[src/rtl/mem_traffic_gen.sv]
// Programmable write-then-read traffic generator for memory_controller.
// Replays the write address sequence as reads and checks returned data against an address pattern.
module mem_traffic_gen #(
    parameter int unsigned ADDR_W    = 16,
    parameter int unsigned DATA_W    = 16,
    parameter int unsigned MAX_OUTST = 4,
    parameter int unsigned TIMEOUT   = 256,
    parameter logic [15:0] LFSR_SEED = 16'hACE1
) (
    input  logic              clk,
    input  logic              rst_n,
    input  logic              start,
    input  logic [1:0]        mode,
    input  logic [ADDR_W-1:0] base_addr,
    input  logic [ADDR_W-1:0] stride,
    input  logic [15:0]       num_req,
    output logic [ADDR_W-1:0] wr_address,
    output logic              wr_en,
    output logic [DATA_W-1:0] wr_data,
    input  logic [ADDR_W-1:0] wr_ret_address,
    input  logic              wr_ret_ack,
    output logic [ADDR_W-1:0] rd_address,
    output logic              rd_en,
    input  logic [DATA_W-1:0] rd_ret_data,
    input  logic [ADDR_W-1:0] rd_ret_address,
    input  logic              rd_ret_ack,
    output logic              busy,
    output logic              done,
    output logic              timeout,
    output logic [15:0]       err_count,
    output logic [ADDR_W-1:0] last_err_addr
);

    typedef enum logic [2:0] {S_IDLE, S_WR, S_WDRAIN, S_RD, S_RDRAIN, S_DONE} state_t;

    localparam int unsigned WD_W = $clog2(TIMEOUT + 1);
    localparam logic [15:0] SEED = 16'(LFSR_SEED[ADDR_W-1:0]) | 16'h0001;

    function automatic logic [DATA_W-1:0] pattern(input logic [ADDR_W-1:0] a);
        logic [ADDR_W+DATA_W-1:0] ext;
        logic [DATA_W-1:0]        mask;
        ext = {{DATA_W{1'b0}}, a};
        for (int unsigned i = 0; i < DATA_W; i++) mask[i] = i[0];
        return ext[DATA_W-1:0] ^ mask;
    endfunction

    state_t            state_q, state_d;
    logic [1:0]        mode_q;
    logic [ADDR_W-1:0] base_q, stride_q, ofs_q, cur_addr;
    logic [15:0]       num_q, issued_q, lfsr_q, lfsr_next;
    logic [3:0]        outst_q;
    logic [WD_W-1:0]   wdog_q;
    logic              accept, issue, enter_rd, set_timeout, can_issue;
    logic              phase_wr, phase_rd, drain, wd_expire, dec;
    logic              wr_spur, rd_spur, rd_bad;
    logic [1:0]        err_inc;
    logic [16:0]       err_sum;
    logic              unused_ret;

    assign unused_ret = ^wr_ret_address;

    assign phase_wr  = (state_q == S_WR) || (state_q == S_WDRAIN);
    assign phase_rd  = (state_q == S_RD) || (state_q == S_RDRAIN);
    assign drain     = (state_q == S_WDRAIN) || (state_q == S_RDRAIN);
    assign busy      = phase_wr || phase_rd;
    assign done      = (state_q == S_DONE);
    assign can_issue = (issued_q < num_q) && (outst_q < 4'(MAX_OUTST));
    assign wd_expire = drain && !wr_ret_ack && !rd_ret_ack && (wdog_q == WD_W'(TIMEOUT - 1));

    assign cur_addr  = base_q + ((mode_q == 2'd2) ? lfsr_q[ADDR_W-1:0] : ofs_q);
    assign lfsr_next = {1'b0, lfsr_q[15:1]} ^ (lfsr_q[0] ? 16'hB400 : 16'h0000);

    // Acks only matter during a run; anything arriving in IDLE/DONE is stale.
    assign wr_spur = wr_ret_ack && (phase_rd || (phase_wr && outst_q == '0));
    assign rd_spur = rd_ret_ack && (phase_wr || (phase_rd && outst_q == '0));
    assign rd_bad  = rd_ret_ack && phase_rd && (rd_ret_data != pattern(rd_ret_address));
    assign dec     = (outst_q != '0) && ((phase_wr && wr_ret_ack) || (phase_rd && rd_ret_ack));
    assign err_inc = 2'(wr_spur) + 2'(rd_spur) + 2'(rd_bad);
    assign err_sum = {1'b0, err_count} + 17'(err_inc);

    always_comb begin
        state_d     = state_q;
        accept      = 1'b0;
        issue       = 1'b0;
        enter_rd    = 1'b0;
        set_timeout = 1'b0;
        case (state_q)
            S_IDLE, S_DONE: if (start) begin
                accept  = 1'b1;
                state_d = (num_req == 16'd0) ? S_DONE : S_WR;
            end
            S_WR: begin
                issue = can_issue;
                if (issued_q == num_q) state_d = S_WDRAIN;
            end
            S_WDRAIN: if (outst_q == '0) begin
                state_d  = S_RD;
                enter_rd = 1'b1;
            end else if (wd_expire) begin
                state_d     = S_DONE;
                set_timeout = 1'b1;
            end
            S_RD: begin
                issue = can_issue;
                if (issued_q == num_q) state_d = S_RDRAIN;
            end
            S_RDRAIN: if (outst_q == '0) begin
                state_d = S_DONE;
            end else if (wd_expire) begin
                state_d     = S_DONE;
                set_timeout = 1'b1;
            end
            default: state_d = S_IDLE;
        endcase
    end

    always_ff @(posedge clk or negedge rst_n) begin
        if (!rst_n) state_q <= S_IDLE;
        else        state_q <= state_d;
    end

    always_ff @(posedge clk or negedge rst_n) begin
        if (!rst_n) begin
            mode_q        <= '0;
            base_q        <= '0;
            stride_q      <= '0;
            num_q         <= '0;
            issued_q      <= '0;
            outst_q       <= '0;
            wdog_q        <= '0;
            ofs_q         <= '0;
            lfsr_q        <= SEED;
            wr_en         <= 1'b0;
            rd_en         <= 1'b0;
            wr_address    <= '0;
            wr_data       <= '0;
            rd_address    <= '0;
            timeout       <= 1'b0;
            err_count     <= '0;
            last_err_addr <= '0;
        end else begin
            wr_en  <= 1'b0;
            rd_en  <= 1'b0;
            wdog_q <= (drain && !wr_ret_ack && !rd_ret_ack) ? wdog_q + 1'b1 : '0;
            if (accept) begin
                mode_q        <= (mode == 2'd3) ? 2'd0 : mode;
                base_q        <= base_addr;
                stride_q      <= stride;
                num_q         <= num_req;
                issued_q      <= '0;
                outst_q       <= '0;
                ofs_q         <= '0;
                lfsr_q        <= SEED;
                timeout       <= 1'b0;
                err_count     <= '0;
                last_err_addr <= '0;
            end else begin
                // Generator restarts on RD entry so reads replay the write sequence.
                if (enter_rd) begin
                    issued_q <= '0;
                    ofs_q    <= '0;
                    lfsr_q   <= SEED;
                end else if (issue) begin
                    issued_q <= issued_q + 16'd1;
                    ofs_q    <= ofs_q + ((mode_q == 2'd1) ? stride_q : ADDR_W'(1));
                    lfsr_q   <= lfsr_next;
                end
                if (issue && phase_wr) begin
                    wr_en      <= 1'b1;
                    wr_address <= cur_addr;
                    wr_data    <= pattern(cur_addr);
                end
                if (issue && phase_rd) begin
                    rd_en      <= 1'b1;
                    rd_address <= cur_addr;
                end
                if (busy) begin
                    if (issue && !dec)      outst_q <= outst_q + 4'd1;
                    else if (!issue && dec) outst_q <= outst_q - 4'd1;
                end
                if (err_inc != 2'd0)
                    err_count <= err_sum[16] ? 16'hFFFF : err_sum[15:0];
                if (rd_bad) last_err_addr <= rd_ret_address;
                if (set_timeout) timeout <= 1'b1;
            end
        end
    end

endmodule

[config.mk]
export PLATFORM = asap7
export DESIGN_NAME = mem_traffic_gen
export DESIGN_NICKNAME = d
export VERILOG_FILES = /design/src/rtl/mem_traffic_gen.sv
export SDC_FILE = /design/constraint.sdc
export NUM_CORES = 1
export LEC_CHECK = 0
export BUFFER_PORTS_ARGS = -buffer_cell BUFx2_ASAP7_75t_R
export CORE_UTILIZATION = 25
export CORNER = TC
export CTS_BUF_LIST = BUFx2_ASAP7_75t_R
export DETAILED_ROUTE_END_ITERATION = 6
export SYNTH_ARGS = -nofsm -noshare
export SYNTH_HDL_FRONTEND = slang
export SYNTH_SLANG_ARGS = --single-unit
[constraint.sdc]
# times in ps, capacitances in fF
create_clock -name clk -period 1180 [get_ports clk]
set_input_delay 177 -clock clk [delete_from_list [all_inputs] [get_ports clk]]
set_output_delay 177 -clock clk [all_outputs]
set_load 1 [all_outputs]
==> impl_metrics.tcl, run 1 <==
set metrics [dict create \
    ff2ff_path_depth 19 \
    grt_max_degree 115 \
    area_delta_synth_final_pct 15.8 \
    regArea_sq_um 71.6 \
    rsz0062_at_grt "false" \
    route.detailed.drc 0 \
    syn_avg_cell_area_sq_um 0.138 \
    max_stage_delay_ps 116 \
    root_buffer "BUFx2" \
    synthDistinctLibCells 38 \
    cts_max_level 4 \
    ctsResizeCount 0 \
    cts_made_buffers 17 \
    startpoint_type "flop" \
    final_cell_mix "DFFASRHQNx1, TIEHIx1, BUFx2, INVx1, AO21x1" \
    rrSetupSlack_ps 216 \
    critPathCaptureType "flop" \
    synth_fa_ha_area_share_pct 2.19 \
    worstSkewPairLatency_ps 104 \
    drv_cap 0 \
    worstPathRequired_ps 1267 \
    cp-startpoint "state_q[1]" \
    synth.yosys.warnings 1 \
    drive_gt1_share_pct 30.0 \
    die_area_sq_um 786 \
    maxSlewHeadroom_pct 19.5 \
    crit_buf_inv 3 \
    worstPathCellList "INVx1, AND3x1, AO21x1, NAND2x1, AO21x1, INVx1, FAx1, NOR2x1, FAx1, OR3x1, OR5x1, OR3x1, OR2x2, OR3x1, OR3x1, NOR2x1, INVx2, NAND2x1, AO22x1" \
    synth_compound_area_share_pct 20.2 \
    cts_hold_buf 0 \
    period_minus_slack_ps 964 \
    clockBufferDepth 2 \
    tightest_slew_ps 258 \
    hold_class "reg2reg" \
    synth_area_sq_um 170 \
    crit_family "simple AND/OR/NAND/NOR gates" \
    firstDrtPassIters 4 \
    vias_per_cell 6.90 \
    synth_xor_area_share_pct 7.23 \
    nFillCells 3130 \
    start_util_pct 25.2 \
    leakage_nw 145 \
    fp.dieH_microns 28.0 \
    post-cts-setup-buffer-count 0 \
    synth-seq-area-share_pct 42.3 \
    powerDensity_mw_per_mm2 3770 \
    rows 96 \
    finalWirelength_microns 3980 \
    finalSetupViolCount 0 \
    ioPinCount 188 \
    cp_max_fo 17 \
    dp.final_hpwl_microns 2930 \
    grt_pass1_wl_microns 6080 \
    cts_tree "built" \
    finClkSkew_ps 10.4 \
    drt-wirelength-per-cell_microns 2.22 \
    status "finished, final reports clean" \
    cts_sinks 189 \
    slowest_stage "FAx1" \
    grtUsageTotal_pct 6.13 \
    multi_input_area_sq_um 86.4 \
    syn_inst 1225 \
    yosys_register_bits 189 \
    gp_congestion 0.544 \
    fin_setup_tns_ps 0 \
    synth-simple-area-share_pct 21.4 \
    ant_nets 0 \
    path_clk_slew_ps 54 \
    diodes 0 \
    worstPathArrival_ps 1051 \
    whs_path_depth 1 \
    critPathMostFrequentCell "OR3x1" \
    synth_comb_area_leader "simple AND/OR/NAND/NOR gates" \
    fin_nets 1650 \
    die_w_microns 28.0 \
    initialDrtViolationCount 340 \
    hold_viol_final 0 \
    max_freq_mhz 1040 \
    io_buffers 171 \
    timing.rr.start "state_q[1]" \
    core-area_sq_um 673 \
    worst-path-stages 19 \
    maxSlewViolCount 0 \
    p_total_uw 740 \
    whs_ps 52.8 \
    grt_overflow 0 \
    ir_worst_vdd_mv 1.08 \
    crit_type "reg2reg" \
    min_from "lfsr_q[4]" \
    first_global_vias 11201 \
    routed-via-count 12382 \
    period_share_pct 81.7 \
]
[cell type report]
type,instances,area share [%]
clock buffer,17,0.631
inverter,144,3.22
tie,189,4.21
multi-input combinational,821,44.0
clock inverter,15,1.05
sequential,189,36.5
timing repair buffer,179,6.82
tap,241,3.58
[worst paths after layout]
kind | endpoint
setup reg to reg | err_count[1]
setup / recovery | err_count[1]
hold reg to reg | lfsr_q[3]
hold / removal | lfsr_q[3]
min in group asynchronous | num_q[11]
max in group asynchronous | lfsr_q[5]
[Yosys cell counts (all sizes together)]
cell type | number | area [sq um]
OA31 | 1 | 0.219
NAND2 | 46 | 4.02
NOR3 | 9 | 1.44
AOI21 | 23 | 2.68
OR4 | 14 | 1.43
AO22 | 11 | 1.44
AO32 | 11 | 1.28
BUF | 70 | 5.13
OA211 | 22 | 2.57
XOR2 | 26 | 4.17
OAI21 | 41 | 4.78
NOR2 | 77 | 6.74
FA | 6 | 1.22
AND5 | 5 | 0.583
TIEHI | 1 | 0.0437
AOI211 | 5 | 0.875
AOI221 | 1 | 0.204
AOI22 | 2 | 0.292
INV | 144 | 6.33
OA22 | 3 | 0.437
AO21 | 139 | 12.2
XNOR2 | 50 | 8.09
OR3 | 56 | 4.90
DFFASRHQN | 189 | 71.6
AND4 | 13 | 1.33
OR5 | 7 | 0.816
OA21 | 54 | 5.51
NAND3 | 3 | 0.481
MAJ | 19 | 2.49
OR2 | 30 | 2.62
AND2 | 52 | 4.61
OAI22 | 4 | 0.583
AO221 | 8 | 1.17
AND3 | 83 | 7.26
[power breakdown]
| part | internal [mW] | switching [mW] |
|---|---|---|
| Sequential | 0.203 | 0.0389 |
| Combinational | 0.200 | 0.200 |
| Clock | 0.0221 | 0.0750 |
| Total | 0.426 | 0.314 |
[metrics by stage]
stage	instance area (sq um)	setup slack, ps	util [%]	std cells
5_1_grt	196	181	29.2	1795
6_report	196	216	29.2	1795
2_1_floorplan	178	265	-	1413
3_3_place_gp	193	191	28.7	1763
4_1_cts	196	225	29.2	1795
3_5_place_dp	193	182	28.7	1763
[logic make-up (layout without fill, tap and decap cells)]
family                   count (synthesis)  after routing
AND/OR/NAND/NOR                        395            395
AO/OA/AOI/OAI                          325            325
buffers and inverters                  214            355
flip-flops                             189            189
XOR/XNOR                                76             76
adder cells (fa/ha/maj)                 25             25
other                                    1            189
[state kept, by name (all words and copies together), names as in the netlist, 8 cells and up]
name,cells
base_q,16
err_count,16
issued_q,16
last_err_addr,16
lfsr_q,16
num_q,16
ofs_q,16
rd_address,16
stride_q,16
wdog_q,9
wr_address,16
wr_data,8
[routing by layer]
metal | GRT usage, % | routed length (microns)
M7 | 0 | 0
M6 | 0 | 0
M5 | 2.18 | 137
M4 | 1.93 | 303
M3 | 11.7 | 1930
M2 | 14.3 | 1610
(Power assumes the default switching activity.)
==> inputs of run 2 (changes only) <==
- ABC_AREA: unset -> 1
- clock period: 1180 -> 940 ps (I/O delays scaled with it)
==> impl_metrics.tcl, run 2 <==
set metrics [dict create \
    status "finished with violations" \
    violations "max-slew violations" \
    drive_gt1_share_pct 24.2 \
    firstDrtPassIters 4 \
    nFillCells 3054 \
    synth-main-ff-cell "DFFASRHQNx1" \
    critPathMostFrequentCell "NOR2x1" \
    instances_no_fill 1834 \
    pwr-share-seq_pct 31.0 \
    ff2ff_path_depth 23 \
    wl_m4_microns 273 \
    vias_per_cell 6.32 \
    swShare_pct 47.5 \
    syn_avg_cell_area_sq_um 0.134 \
    synth.yosys.warnings 1 \
    mostFrequentLayoutCell "INVx1" \
    max_stage_delay_ps 116 \
    grt_overflow 0 \
    clockBufferDepth 2 \
    r2r_end "err_count[14]" \
    ir_worst_vdd_mv 1.44 \
    rrSetupSlack_ps 111 \
    yosys_register_bits 189 \
    die_w_microns 27.9 \
    synthDistinctLibCells 48 \
    drv_cap 0 \
    io_buffers 171 \
    cp_max_fo 17 \
    path_clk_slew_ps 55 \
    whs_path_depth 2 \
    leakage_nw 130 \
    synth_area_sq_um 167 \
    power_frac_comb_pct 59.8 \
    powerDensity_mw_per_mm2 6730 \
    period_minus_slack_ps 829 \
    finalWirelength_microns 3700 \
    synth_top_cells_by_count "INVx1, DFFASRHQNx1, AO21x1, NOR2x1, NAND2x1" \
    wl_m2_microns 1460 \
    hold_class "in2reg" \
    fin_nets 1692 \
    fin_setup_tns_ps 0 \
    max_freq_mhz 1210 \
    yosys.cell_count.top_type "INVx1" \
    period_share_pct 88.2 \
    first_global_vias 11048 \
    worstSkewPairLatency_ps 99 \
    synthTopCellsByArea "DFFASRHQNx1, AO21x1, NOR2x1" \
    worstPathCellList "INVx2, AND3x1, AO21x1, AND2x2, INVx1, AO21x1, INVx1, FAx1, NOR2x1, FAx1, NOR2x1, AND3x1, NAND2x1, NOR2x1, AND2x2, NAND2x1, NOR2x1, NAND2x1, NOR2x1, NAND2x1, NOR2x1, AND2x2, OAI22x1" \
    worstPathRequired_ps 1014 \
    route.detailed.drc 0 \
    crit_buf_inv 3 \
    diodes 0 \
    tightest_slew_ps 323 \
    ant_nets 0 \
    worstPathArrival_ps 903 \
    rsz0062_at_grt "false" \
    syn_inst 1251 \
    core-area_sq_um 662 \
    cts_sinks 189 \
    wl_m3_microns 1810 \
    critPathCaptureType "flop" \
    power.share.clock_pct 9.2 \
    maxSlewViolCount 12 \
    min_from "base_addr[12]" \
    place_inst 1802 \
    grt_max_degree 109 \
    grt_pass1_wl_microns 5750 \
    fp.dieH_microns 27.9 \
    finalSetupViolCount 0 \
    dp.final_hpwl_microns 2830 \
    slowest_stage "FAx1" \
    hold_viol_final 0 \
    area_delta_synth_final_pct 16.1 \
    crit_type "reg2reg" \
    cts_tree "built" \
    synth_top_area_share_pct 42.9 \
    ioPinCount 188 \
    cts_made_buffers 17 \
    grtUsageTotal_pct 5.88 \
    intPower_uw 686 \
    worst-path-stages 23 \
    startpoint_type "flop" \
    root_buffer "BUFx2" \
    yosysTopAreaCell "DFFASRHQNx1" \
    p_switching_uw 619 \
    die_area_sq_um 776 \
    start_util_pct 25.2 \
    synth-seq-area-share_pct 42.9 \
    timing.rr.start "state_q[2]" \
    rows 95 \
    final_cell_mix "INVx1, DFFASRHQNx1, TIEHIx1, BUFx2, AO21x1" \
    cts_max_level 4 \
    finClkSkew_ps 11.6 \
    drt-wirelength-per-cell_microns 2.02 \
    ctsResizeCount 0 \
    whs_endpoint "base_q[12]" \
    routed-via-count 11586 \
    cts_hold_buf 0 \
    maxSlewHeadroom_pct -0.891 \
    crit_family "simple AND/OR/NAND/NOR gates" \
    initialDrtViolationCount 267 \
    synthArstFlopShare_pct 100 \
    post-cts-setup-buffer-count 0 \
    gp_congestion 0.542 \
]
## run 2: changes by cell type after synthesis, moves of 25 or more
cell / delta
XNOR2x2: -29
INVx1: +74
OR3x1: -44
BUFx2: -33
NAND2x1: +36
NOR2x1: +50
OR2x2: -25
## run 2: metal layers
metal | vias up | GRT usage (%) | part of all wire (%)
M1 | 4470 | - | -
M2 | 6458 | 13.3 | 39
M3 | 529 | 11.9 | 49
M4 | 129 | 1.48 | 7.4
M5 | 0 | 2.12 | 4.3
M6 | 0 | 0 | 0
M7 | - | 0 | 0
## run 2: worst max-delay path by stage
stage | from | endpoint
CTS | state_q[0] | err_count[14]
global placement | rd_ret_address[1] | err_count[14]
detailed placement | rd_ret_address[1] | err_count[14]
global route | state_q[2] | err_count[14]
floorplan | rd_ret_address[1] | err_count[14]
finish | state_q[2] | err_count[14]
## run 2: logic make-up after synthesis
| kind of cell | after synthesis | share of synthesized area (%) |
|---|---|---|
| and+or+nand+nor | 392 | 21.8 |
| AOI/OAI and AO/OA | 335 | 20.9 |
| buffers and inverters | 277 | 8.82 |
| DFF | 189 | 42.9 |
| other | 1 | 0.0262 |
| xor gates and xnor gates | 47 | 4.53 |
| adders and majority gates | 10 | 1.05 |
## run 2: power by group through the flow
stage | Clock, mW | Sequential (mW) | Combinational (mW)
after global routing | 0.132 | 0.411 | 0.828
final | 0.120 | 0.405 | 0.780
after global placement | 0 | 0.413 | 0.780
after floorplan | 0 | 0.397 | 0.687
after detailed placement | 0 | 0.414 | 0.788
after CTS | 0.124 | 0.406 | 0.789
## run 2: through the flow
step	worst slack [ps]	utilization (%)	hold WS (ps)	total power, mW	cell area (sq um)
floorplan	171	-	54.9	1.08	175
global placement	94.0	28.8	56.7	1.19	191
detailed placement	82.3	28.8	57.1	1.20	191
CTS	110	29.3	44.7	1.32	194
global route	67.2	29.3	38.4	1.37	194
finish	111	29.3	54.2	1.31	194
## run 2: final cells by class
class	count	area [sq um]	area share (%)
clock inverter	15	2.04	1.05
tie	189	8.27	4.26
tap	238	6.94	3.58
sequential	189	71.6	36.9
inverter	229	10.4	5.38
multi-input combinational	784	80.7	41.6
clock buffer	17	1.24	0.639
timing repair buffer	173	12.7	6.57
